**src/rtl/egress_port.sv**
```systemverilog
// Egress port: buffers packets routed to this output from the crossbar and
// presents them downstream with a valid/ready handshake. Counts discarded
// packets and flags a downstream stall that lasts too long.
module egress_port #(
   parameter int PORT_ID      = 0,
   parameter int DEPTH        = 4,
   parameter int PACKET_WIDTH = 16,
   parameter int STALL_LIMIT  = 15
) (
   input  logic                      clk,
   input  logic                      rst_n,
   input  logic                      xbar_valid,
   input  logic [PACKET_WIDTH-1:0]   xbar_data,
   input  logic [1:0]                xbar_src,
   output logic                      egress_full,
   output logic                      out_valid,
   output logic [PACKET_WIDTH-1:0]   out_data,
   output logic [1:0]                out_src,
   input  logic                      out_ready,
   output logic [$clog2(DEPTH):0]    occupancy,
   output logic [7:0]                drop_count,
   output logic                      stall_err
);

   localparam int AW = $clog2(DEPTH);
   localparam int CW = AW + 1;
   localparam int SW = (STALL_LIMIT < 1) ? 1 : $clog2(STALL_LIMIT + 1);
   localparam int EW = PACKET_WIDTH + 2;

   typedef enum logic {
      IDLE,
      PRESENT
   } state_t;

   state_t        state_q, state_d;
   logic [AW-1:0] wr_ptr_q, wr_ptr_d;
   logic [AW-1:0] rd_ptr_q, rd_ptr_d;
   logic [CW-1:0] occ_q, occ_d;
   logic [7:0]    drop_q, drop_d;
   logic [SW-1:0] stall_cnt_q, stall_cnt_d;
   logic          stall_err_q, stall_err_d;
   logic [EW-1:0] mem_q [DEPTH];

   logic full;
   logic target_hit;
   logic accept;
   logic pop;

   // Full is decoded from the registered count only, so it has no path from xbar_* or out_ready.
   assign full       = (occ_q == CW'(DEPTH));
   assign target_hit = xbar_data[4 + PORT_ID];
   assign accept     = xbar_valid & target_hit & ~full;
   assign pop        = (state_q == PRESENT) & out_ready;

   // Buffer pointers, occupancy and saturating drop counter.
   always_comb begin
      wr_ptr_d = wr_ptr_q;
      rd_ptr_d = rd_ptr_q;
      occ_d    = occ_q;
      drop_d   = drop_q;
      if (accept) wr_ptr_d = wr_ptr_q + AW'(1);
      if (pop)    rd_ptr_d = rd_ptr_q + AW'(1);
      case ({accept, pop})
         2'b10:   occ_d = occ_q + CW'(1);
         2'b01:   occ_d = occ_q - CW'(1);
         default: occ_d = occ_q;
      endcase
      if (xbar_valid && !accept && (drop_q != 8'hFF)) drop_d = drop_q + 8'd1;
   end

   // Output FSM next state plus stall supervision.
   always_comb begin
      state_d     = state_q;
      stall_cnt_d = '0;
      case (state_q)
         IDLE:    if (occ_q != '0) state_d = PRESENT;
         PRESENT: if (pop && (occ_q <= CW'(1))) state_d = IDLE;
         default: state_d = IDLE;
      endcase
      if ((state_q == PRESENT) && !out_ready) begin
         stall_cnt_d = (stall_cnt_q == SW'(STALL_LIMIT)) ? stall_cnt_q : stall_cnt_q + SW'(1);
      end
      stall_err_d = stall_err_q | (stall_cnt_d == SW'(STALL_LIMIT));
   end

   // Control state registers with asynchronous reset.
   always_ff @(posedge clk or negedge rst_n) begin
      if (!rst_n) begin
         state_q     <= IDLE;
         wr_ptr_q    <= '0;
         rd_ptr_q    <= '0;
         occ_q       <= '0;
         drop_q      <= '0;
         stall_cnt_q <= '0;
         stall_err_q <= 1'b0;
      end else begin
         state_q     <= state_d;
         wr_ptr_q    <= wr_ptr_d;
         rd_ptr_q    <= rd_ptr_d;
         occ_q       <= occ_d;
         drop_q      <= drop_d;
         stall_cnt_q <= stall_cnt_d;
         stall_err_q <= stall_err_d;
      end
   end

   // Packet storage; contents are intentionally not reset.
   always_ff @(posedge clk) begin
      if (accept) mem_q[wr_ptr_q] <= {xbar_src, xbar_data};
   end

   assign egress_full           = full;
   assign out_valid             = (state_q == PRESENT);
   assign {out_src, out_data}   = mem_q[rd_ptr_q];
   assign occupancy             = occ_q;
   assign drop_count            = drop_q;
   assign stall_err             = stall_err_q;

endmodule

```
**config.mk**
```make
export PLATFORM = asap7
export DESIGN_NAME = egress_port
export DESIGN_NICKNAME = d
export VERILOG_FILES = /design/src/rtl/egress_port.sv
export SDC_FILE = /design/constraint.sdc
export NUM_CORES = 1
export LEC_CHECK = 0
export ABC_AREA = 1
export ABC_CLOCK_PERIOD_IN_PS = 350
export BUFFER_PORTS_ARGS = -buffer_cell BUFx2_ASAP7_75t_R
export CORE_AREA = 1 1 13.5 13.7
export CORNER = TC
export CTS_BUF_LIST = BUFx8_ASAP7_75t_R BUFx16f_ASAP7_75t_R
export CTS_CLUSTER_DIAMETER = 15
export DETAILED_ROUTE_END_ITERATION = 16
export DIE_AREA = 0 0 14.5 14.7
export PLACE_DENSITY = 0.74
export SLEW_MARGIN = 10
export SYNTH_ARGS = -nofsm -noshare
export SYNTH_HDL_FRONTEND = slang
export SYNTH_SLANG_ARGS = --single-unit
export TNS_END_PERCENT = 10
```
**constraint.sdc**
```tcl
# times in ps, capacitances in fF
create_clock -name clk -period 350 [get_ports clk]
set_clock_uncertainty 15 [all_clocks]
set_input_delay 35 -clock clk [delete_from_list [all_inputs] [get_ports clk]]
set_output_delay 35 -clock clk [all_outputs]
set_load 2 [all_outputs]
```
==> flow_metrics.env, run 1 <==
export IMPL_post_cts_setup_buffer_count=0
export IMPL_grt_pass1_vias=4439
export IMPL_grt_max_degree=37
export IMPL_pin_count=54
export IMPL_holdPathEnd="stall_cnt_q[3]"
export IMPL_grt_usage=0.07495
export IMPL_place_hpwl_um=831.2
export IMPL_rsz0062_at_grt="no"
export IMPL_num_vias=4617
export IMPL_crit_path_max_fanout=18
export IMPL_drt_iter0_markers=66
export IMPL_path_clk_slew_ps=18
export IMPL_cap_violations=0
export IMPL_power_leakage_nw=57.50
export IMPL_yosys_warnings=1
export IMPL_grt_overflow_total=0
export IMPL_ys_seq_area_frac=0.4193
export IMPL_required_ps=300
export IMPL_wl_per_cell_um=1.692
export IMPL_clk_latency_ps=55
export IMPL_port_buffers=53
export IMPL_fin_crit_ps=326.7
export IMPL_first_pass_iters=3
export IMPL_area_delta_synth_final_pct=13.95
export IMPL_diodes=0
export IMPL_swShare=0.3848
export IMPL_p_per_area_nw_per_um2=22330
export IMPL_initial_utilization=0.4458
export IMPL_timing_fmax_ghz=3.061
export IMPL_cp_start_kind="register"
export IMPL_core_area_um2=154.9
export IMPL_hold_buffers=19
export IMPL_pwr_share_comb=0.490
export IMPL_wl_mm=1.242
export IMPL_min_path_cells=3
export IMPL_hold_path_class="input port to register"
export IMPL_drive_gt1_frac=0.1978
export IMPL_synth_cell_type_count=27
export IMPL_ctsResizeCount=0
export IMPL_dieArea_um2=213.2
export IMPL_tightest_slew_ps=143.8
export IMPL_die_y_um=14.70
export IMPL_cts_made_buffers=9
export IMPL_cts_tree="done"
export IMPL_internal_power_mw=1.081
export IMPL_ant_nets=0
export IMPL_outcome="completed"
export IMPL_syn_area_per_cell_um2=0.1256
export IMPL_cts_num_sinks=93
export IMPL_rr_endpoint="mem_q[0][7]"
export IMPL_final_hold_viol_count=0
export IMPL_synth_area_um2=69.07
export IMPL_whs_ps=5.799
export IMPL_grt_pass1_wl_mm=2.038
export IMPL_place_congestion=0.5401
export IMPL_reg2reg_depth=7
export IMPL_clkPwrFrac=0.134
export IMPL_slew_limit_headroom=0.5508
export IMPL_reg2reg_slack_ps=50
export IMPL_regToRegStartpoint="occupancy[0]"
export IMPL_drv_slew=0
export IMPL_setup_tns_ps=0
export IMPL_setup_viol=0
export IMPL_viasPerCell=6.290
export IMPL_synth_seq_cells=93
export IMPL_synth_cells=550
export IMPL_switchingPower_uw=676.3
export IMPL_worstHoldStart="out_ready"
export IMPL_path_class="register to output port"
export IMPL_htreeDepth=3
export IMPL_std_cell_rows=46
export IMPL_final_period_utilization=0.9335
export IMPL_clock_root_buffer="BUFx8"
export IMPL_critPathCaptureType="output port"
export IMPL_fp_dieW_um=14.50
export IMPL_nNetsFinal=659
export IMPL_ir_drop_v=0.005096
export IMPL_p_seq_frac=0.376
export IMPL_cts_buffer_depth=2
export IMPL_worstPathArrival_ps=277
export IMPL_drt_drc_violations_left=0
flip-flops by register name, indices dropped and copies added (netlist names):
register and flops:
drop_count 8, mem_q 72, occupancy 3, out_valid 1, rd_ptr_q 2, stall_cnt_q 4, stall_err 1, wr_ptr_q 2
worst max path at each step:
stage            startpoint            end  slack [ps]  cells after the start
2_1_floorplan  occupancy[1]    mem_q[1][0]          62                      6
3_3_place_gp   occupancy[0]    mem_q[1][2]          57                      5
3_5_place_dp   occupancy[0]  drop_count[1]          51                      7
4_1_cts         rd_ptr_q[0]    out_data[4]          21                      5
5_1_grt         rd_ptr_q[0]    out_data[5]           7                      5
6_report        rd_ptr_q[0]    out_data[3]          23                      5
cell type report:
| type | count | area [um2] |
|---|---|---|
| inverter | 78 | 3.426 |
| tap | 92 | 2.683 |
| clock inverter | 5 | 0.3791 |
| multi-input combinational | 350 | 33.91 |
| fill | 782 | 76.22 |
| tie | 21 | 0.9185 |
| timing repair buffer | 84 | 6.357 |
| sequential | 93 | 28.96 |
| clock buffer | 11 | 2.070 |
cells in the mapped netlist:
cell,instances,area share
AND2x2,5,0.0063
AND3x1,3,0.0038
AO21x1,110,0.14
AOI211x1,1,0.0025
AOI21x1,4,0.0068
AOI22x1,1,0.0021
BUFx12f,2,0.0076
BUFx2,17,0.018
BUFx3,5,0.0063
BUFx4f,2,0.0034
BUFx6f,2,0.0042
DFFASRHQNx1,21,0.12
DFFHQNx1,72,0.30
INVx1,77,0.049
INVx2,1,0.00084
NAND2x1,131,0.17
NAND2x2,5,0.011
NAND3x1,3,0.0070
NOR2x1,16,0.020
NOR2x2,1,0.0021
NOR3x1,2,0.0046
OA211x2,1,0.0017
OA21x2,3,0.0044
OAI21x1,47,0.079
OR3x1,5,0.0063
TIEHIx1,1,0.00063
XOR2x2,12,0.028
power groups by stage:
stage          clock [mW]  combinational [mW]  sequential, mW
3_3_place_gp            0               0.852           0.669
4_1_cts             0.239               0.869           0.661
2_1_floorplan           0               0.725           0.657
6_report            0.236               0.862           0.660
5_1_grt             0.248               0.912           0.670
3_5_place_dp            0               0.863           0.673
cells in the final DEF, fill, tap and decap left out, types with 12 or more instances in the layout:
| cell | synthesis | layout |
|---|---|---|
| NAND2x1 | 131 | 131 |
| INVx1 | 77 | 78 |
| OAI21x1 | 47 | 47 |
| XOR2x2 | 12 | 12 |
| BUFx2 | 17 | 72 |
| AO21x1 | 110 | 110 |
| TIEHIx1 | 1 | 21 |
| DFFASRHQNx1 | 21 | 21 |
| NOR2x1 | 16 | 16 |
| DFFHQNx1 | 72 | 72 |
worst max-delay path, stage by stage (launching register included):
cell         delay (ps)
DFFASRHQNx1          60
INVx1                59
AO21x1               39
AO21x1               24
NAND2x1              14
BUFx2                22
through the flow:
step / power, mW / std cells / area, um2 / util / setup WS, ps
5_1_grt: 1.829 / 734 / 78.70 / 0.5080 / 6.757
4_1_cts: 1.768 / 734 / 78.70 / 0.5080 / 20.54
2_1_floorplan: 1.382 / 570 / 69.94 / - / 61.50
6_report: 1.758 / 734 / 78.70 / 0.5080 / 23.27
3_3_place_gp: 1.521 / 699 / 74.87 / 0.4832 / 57.35
3_5_place_dp: 1.535 / 699 / 74.87 / 0.4832 / 51.33
logic make-up (layout without fill, tap and decap cells):
family	after synthesis	in the layout	synth area share
and+or+nand+nor	171	171	0.2269
AOI/OAI and AO/OA	167	167	0.2362
buffers and inverters	106	178	0.08909
DFF	93	93	0.4193
xor gates and xnor gates	12	12	0.02787
other	1	21	0.0006333
per-layer routing:
| layer | GRT usage | wire, um |
|---|---|---|
| M2 | 0.1654 | 479 |
| M7 | 0 | 0 |
| M5 | 0.02026 | 32 |
| M3 | 0.1527 | 620 |
| M6 | 0 | 0 |
| M4 | 0.02606 | 110 |
No activity file was read; power rests on OpenSTA's default activity.
==> inputs of run 2 (changes only) <==
--- a/config.mk
+++ b/config.mk
@@ -7,14 +7,14 @@
 export LEC_CHECK = 0
 export ABC_AREA = 1
 export ABC_CLOCK_PERIOD_IN_PS = 350
-export BUFFER_PORTS_ARGS = -buffer_cell BUFx2_ASAP7_75t_R
 export CORE_AREA = 1 1 13.5 13.7
 export CORNER = TC
 export CTS_BUF_LIST = BUFx8_ASAP7_75t_R BUFx16f_ASAP7_75t_R
 export CTS_CLUSTER_DIAMETER = 15
 export DETAILED_ROUTE_END_ITERATION = 16
 export DIE_AREA = 0 0 14.5 14.7
-export PLACE_DENSITY = 0.74
+export DONT_BUFFER_PORTS = 1
+export PLACE_DENSITY = 0.71
 export SLEW_MARGIN = 10
 export SYNTH_ARGS = -nofsm -noshare
 export SYNTH_HDL_FRONTEND = slang
==> run 2 against run 1 <==
- sequential share of layout area up 0.37 points
- clock-buffer cell count up 1
- cell area down 1.0%
- routed wire length up 1.4%
- hold slack better by 0.20 ps
- sequential cell count unchanged
- first-iteration DRC count up 29%
- highest routed layer unchanged
==> flow_metrics.env, run 2 (synthesized netlist as in run 1, its figures left out) <==
export IMPL_final_common_cell="NAND2x1"
export IMPL_num_vias=4570
export IMPL_drt_iter0_markers=85
export IMPL_wl_per_cell_um=1.750
export IMPL_cts_tree="done"
export IMPL_std_cell_rows=46
export IMPL_setup_viol=0
export IMPL_clkPwrFrac=0.149
export IMPL_path_clk_slew_ps=18
export IMPL_fin_crit_ps=331.1
export IMPL_tightest_slew_ps=142.3
export IMPL_fp_dieW_um=14.50
export IMPL_htreeDepth=3
export IMPL_p_seq_frac=0.388
export IMPL_timing_fmax_ghz=3.020
export IMPL_dieArea_um2=213.2
export IMPL_first_pass_iters=3
export IMPL_place_congestion=0.5379
export IMPL_port_buffers=0
export IMPL_cts_made_buffers=9
export IMPL_diodes=0
export IMPL_cp_num_buf_inv=2
export IMPL_grt_pass1_wl_mm=2.052
export IMPL_grt_overflow_total=0
export IMPL_viasPerCell=6.347
export IMPL_cpMostUsedCell="AO21x1"
export IMPL_outcome="completed"
export IMPL_cap_violations=0
export IMPL_cts_num_sinks=93
export IMPL_core_area_um2=154.9
export IMPL_cts_buffer_depth=2
export IMPL_path_class="register to output port"
export IMPL_pwr_share_comb=0.463
export IMPL_grt_usage=0.07568
export IMPL_clk_latency_ps=55
export IMPL_grt_pass1_vias=4433
export IMPL_cp_start_kind="register"
export IMPL_crit_family="buffers and inverters"
export IMPL_drv_slew=0
export IMPL_final_hold_viol_count=0
export IMPL_highest_layer="M5"
export IMPL_nNetsFinal=645
export IMPL_final_util=0.5029
export IMPL_wl_m2_um=471
export IMPL_swShare=0.3874
export IMPL_die_y_um=14.70
export IMPL_internal_power_mw=1.043
export IMPL_worstPathArrival_ps=281
export IMPL_critPathCaptureType="output port"
export IMPL_fillers=793
export IMPL_regMostFlops="mem_q"
export IMPL_ir_drop_v=0.004699
export IMPL_pin_count=54
export IMPL_p_per_area_nw_per_um2=21850
export IMPL_crit_path_max_fanout=14
export IMPL_required_ps=300
export IMPL_ctsResizeCount=0
export IMPL_wl_m3_um=661
export IMPL_grt_max_degree=37
export IMPL_crit_path_cell_trace="INVx1, BUFx3, AO21x1, AO21x1, NAND2x1"
export IMPL_ant_nets=0
export IMPL_place_hpwl_um=852.6
export IMPL_largest_reg_flops=72
export IMPL_hold_path_class="input port to register"
export IMPL_route_m4_wl_um=94
export IMPL_drive_gt1_frac=0.1799
export IMPL_clock_root_buffer="BUFx8"
export IMPL_rsz0062_at_grt="no"
export IMPL_max_stage_delay_ps=60
export IMPL_final_period_utilization=0.9461
export IMPL_initial_utilization=0.4458
export IMPL_drt_drc_violations_left=0
export IMPL_cpMaxStageDelayCell="DFFASRHQNx1"
export IMPL_power_leakage_nw=57.69
export IMPL_wl_mm=1.260
export IMPL_switchingPower_uw=659.6
export IMPL_final_cell_mix="NAND2x1 (131), AO21x1 (110), INVx1 (78), DFFHQNx1 (72), BUFx2 (58)"
export IMPL_slew_limit_headroom=0.5554
export IMPL_area_delta_synth_final_pct=12.81
export IMPL_setup_tns_ps=0
==> run 2: worst reg2reg max path, stage delays in order (launching register included) <==
cell and delay (ps):
DFFASRHQNx1 84, AND2x2 38, AOI21x1 26, AND3x1 32, BUFx3 43, NAND2x1 23
BUFx2 23, NAND2x1 11
==> run 2: power by group through the flow <==
stage | Sequential, mW | Clock, mW | Combinational (mW)
after detailed placement | 0.674 | 0 | 0.778
after CTS | 0.661 | 0.257 | 0.798
after global placement | 0.669 | 0 | 0.769
after floorplan | 0.657 | 0 | 0.725
final | 0.660 | 0.253 | 0.789
after global routing | 0.669 | 0.265 | 0.835
==> run 2: timing repair <==
item / 4_1_cts / 5_1_grt
hold buffers: 58 / 0
endpoints found under the setup margin: 0 / 0
endpoints found under the hold margin: 96 / 0
setup buffers: 0 / 0
==> run 2: final cells by class <==
type,count,area (um2),area share
tie cells,21,0.9185,0.01179
multi-input cells,350,33.91,0.4353
clock buffers,12,2.391,0.03069
well taps,92,2.683,0.03443
inverters,78,3.426,0.04397
flip-flops and latches,93,28.96,0.3716
clock inverters,4,0.2916,0.003743
repair buffers,70,5.336,0.06849
==> run 2: per-layer routing <==
layer | track usage | vias to the layer above
M1 | - | 1854
M2 | 0.1549 | 2504
M3 | 0.1643 | 175
M4 | 0.02494 | 37
M5 | 0.02203 | 0
M6 | 0 | 0
M7 | 0 | -
==> run 2: through the flow <==
| stage | hold slack (ps) | cell area, um2 | instances | setup WS (ps) | total power, mW |
|---|---|---|---|---|---|
| after CTS | 4.649 | 77.92 | 720 | 14.48 | 1.716 |
| after floorplan | -1.163 | 69.94 | 570 | 61.50 | 1.382 |
| after global routing | 6.291 | 77.92 | 720 | 4.227 | 1.770 |
| after detailed placement | -0.6546 | 71.00 | 646 | 52.70 | 1.452 |
| after global placement | -0.5687 | 71.00 | 646 | 58.06 | 1.438 |
| final | 6.002 | 77.92 | 720 | 18.87 | 1.702 |
==> run 2: final timing paths <==
path	start	end	slack [ps]	depth (start not counted)
setup / recovery	rd_ptr_q[1]	out_data[10]	19	5
hold / removal	out_ready	stall_cnt_q[3]	6	3
setup reg to reg	occupancy[0]	mem_q[0][8]	43	7
hold reg to reg	mem_q[2][4]	mem_q[2][4]	36	1
max in group asynchronous	rst_n	drop_count[4]	288	3
min in group asynchronous	rst_n	stall_cnt_q[3]	6	3
==> inputs of run 3 (changes only) <==
--- a/config.mk
+++ b/config.mk
@@ -5,15 +5,16 @@
 export SDC_FILE = /design/constraint.sdc
 export NUM_CORES = 1
 export LEC_CHECK = 0
-export ABC_AREA = 1
+export ABC_AREA = 0
 export ABC_CLOCK_PERIOD_IN_PS = 350
-export CORE_AREA = 1 1 13.5 13.7
+export CORE_AREA = 1 1 13.1 13.3
 export CORNER = TC
 export CTS_BUF_LIST = BUFx8_ASAP7_75t_R BUFx16f_ASAP7_75t_R
 export CTS_CLUSTER_DIAMETER = 15
 export DETAILED_ROUTE_END_ITERATION = 16
-export DIE_AREA = 0 0 14.5 14.7
+export DIE_AREA = 0 0 14.1 14.3
 export DONT_BUFFER_PORTS = 1
+export GPL_TIMING_DRIVEN = 1
 export PLACE_DENSITY = 0.71
 export SLEW_MARGIN = 10
 export SYNTH_ARGS = -nofsm -noshare
==> run 3 against run 2 <==
- non-clock buffer count is 32 lower
- register-to-register slack worse by 18 ps
- synthesized cell count is 6.9% lower
- worst setup slack better by 5.6 ps
- critical endpoint is now mem_q[0][9]
- largest cell class is now flip-flops and latches
- highest routed layer unchanged
==> flow_metrics.env, run 3 <==
export IMPL_clock_root_buffer="BUFx8"
export IMPL_power_leakage_nw=56.23
export IMPL_synth_most_common_cell="INVx1"
export IMPL_cp_start_kind="register"
export IMPL_die_y_um=14.30
export IMPL_reg2reg_depth=5
export IMPL_synth_area_um2=64.66
export IMPL_setup_tns_ps=0
export IMPL_yosys_warnings=1
export IMPL_final_hold_viol_count=0
export IMPL_cts_num_sinks=93
export IMPL_dieArea_um2=201.6
export IMPL_initial_utilization=0.4420
export IMPL_synth_seq_cells=93
export IMPL_cts_tree="done"
export IMPL_port_buffers=0
export IMPL_hold_path_class="input port to register"
export IMPL_grt_pass1_wl_mm=1.904
export IMPL_fillers=709
export IMPL_drt_iter0_markers=108
export IMPL_ant_nets=0
export IMPL_htreeDepth=3
export IMPL_synth_cells=512
export IMPL_dpl_cell_count=602
export IMPL_syn_area_per_cell_um2=0.1263
export IMPL_regMostFlops="mem_q"
export IMPL_final_period_utilization=0.9301
export IMPL_final_cell_mix="INVx1 (92), AO21x1 (84), DFFHQNx1 (72), AND3x1 (35), AND2x2 (34)"
export IMPL_core_area_um2=146.3
export IMPL_whs_ps=3.359
export IMPL_drive_gt1_frac=0.2970
export IMPL_path_clk_slew_ps=18
export IMPL_grt_pass1_vias=3971
export IMPL_fin_crit_ps=325.5
export IMPL_worstPathArrival_ps=354
export IMPL_drt_drc_violations_left=0
export IMPL_synth_cell_type_count=33
export IMPL_synth_top_cell_by_area="DFFHQNx1"
export IMPL_diodes=0
export IMPL_area_delta_synth_final_pct=9.493
export IMPL_ys_seq_area_frac=0.4478
export IMPL_place_hpwl_um=793.6
export IMPL_grt_overflow_total=0
export IMPL_fp_dieW_um=14.10
export IMPL_synthArstFlopShare=0.2258
export IMPL_setup_viol=0
export IMPL_required_ps=378
export IMPL_layoutNonFillerInstCount=649
export IMPL_critPathCaptureType="register"
export IMPL_pin_count=54
export IMPL_path_class="register to register"
export IMPL_yosys_top_cells_area="DFFHQNx1 (32%), DFFASRHQNx1 (12%), AO21x1 (11%)"
export IMPL_nNetsFinal=576
export IMPL_num_vias=4277
export IMPL_first_pass_iters=4
export IMPL_ir_drop_v=0.004511
export IMPL_grt_max_degree=47
export IMPL_yosysTopAreaCellShare=0.3247
export IMPL_timing_fmax_ghz=3.072
export IMPL_outcome="completed"
export IMPL_cts_buffer_depth=2
export IMPL_synth_ff_type="DFFHQNx1"
export IMPL_rsz0062_at_grt="no"
export IMPL_min_path_cells=3
export IMPL_drv_slew=0
export IMPL_cts_made_buffers=9
export IMPL_slew_limit_headroom=0.6104
export IMPL_grt_usage=0.07372
export IMPL_clk_latency_ps=54
export IMPL_cap_violations=0
export IMPL_tightest_slew_ps=124.7
export IMPL_ys_top_cells_by_count="INVx1 (91), AO21x1 (84), DFFHQNx1 (72)"
export IMPL_viasPerCell=6.590
export IMPL_wl_per_cell_um=1.834
export IMPL_crit_path_max_fanout=19
export IMPL_final_common_cell="INVx1"
export IMPL_p_per_area_nw_per_um2=22330
export IMPL_post_cts_setup_buffer_count=0
export IMPL_std_cell_rows=45
export IMPL_wl_mm=1.190
export IMPL_largest_reg_flops=72
export IMPL_place_congestion=0.5390
-- run 3: per-layer routing --
layer / share of wire / routed length [um] / GRT usage / vias up
M6: 0 / 0 / 0 / 0
M4: 0.12 / 137 / 0.02875 / 30
M5: 0.020 / 24 / 0.01698 / 0
M7: 0 / 0 / 0 / -
M2: 0.37 / 442 / 0.1652 / 2286
M3: 0.49 / 586 / 0.1479 / 247
M1: - / - / - / 1714
-- run 3: path summary, 6_finish.rpt --
check                              from           end  slack, ps
max                        occupancy[1]   mem_q[0][9]         24
min                        xbar_data[5]   mem_q[2][5]          3
max reg2reg                occupancy[1]   mem_q[0][9]         24
min reg2reg                 mem_q[2][4]   mem_q[2][4]         37
max in group asynchronous         rst_n  occupancy[2]        290
min in group asynchronous         rst_n     stall_err          6
-- run 3: where the power goes --
| group | internal (mW) | switching [mW] | leakage, nW |
|---|---|---|---|
| sequential | 0.563 | 0.0898 | 20.1 |
| combinational | 0.335 | 0.360 | 32.8 |
| clock | 0.122 | 0.110 | 3.31 |
| total | 1.02 | 0.560 | 56.2 |
-- run 3: metrics by stage --
step | setup slack [ps] | power [mW] | cell area, um2 | util
floorplan | 85.17 | 1.293 | 65.54 | -
global placement | 45.73 | 1.334 | 66.09 | 0.4517
detailed placement | 40.64 | 1.343 | 66.09 | 0.4517
CTS | 27.42 | 1.589 | 70.80 | 0.4839
global route | 16.06 | 1.640 | 70.80 | 0.4839
finish | 24.47 | 1.581 | 70.80 | 0.4839
-- run 3: cells by family after synthesis --
group           synth area share
buf+inv                   0.1048
xor+xnor                 0.02976
simple gates              0.1991
other cells            0.0006764
flops                     0.4478
compound gates            0.2178
-- run 3: final cells by class --
cell class | instances | area (um2) | area share
sequential | 93 | 28.96 | 0.4090
multi-input combinational | 299 | 28.88 | 0.4079
inverter | 92 | 4.039 | 0.05704
timing repair buffer | 38 | 2.931 | 0.04139
tap | 90 | 2.624 | 0.03707
clock buffer | 11 | 2.070 | 0.02924
tie | 21 | 0.9185 | 0.01297
clock inverter | 5 | 0.3791 | 0.005354
-- run 3: worst max-delay path, cell delays in order, from the launching register on --
cell,delay (ps)
DFFASRHQNx1,82
NAND2x2,29
OA211x2,71
NAND2x2,60
OA21x2,36
BUFx2,17
-- run 3: repair_timing --
item,CTS,global route
setup endpoints to repair,0,0
hold buffers,31,0
endpoints found under the hold margin,104,0
resized for setup,0,0
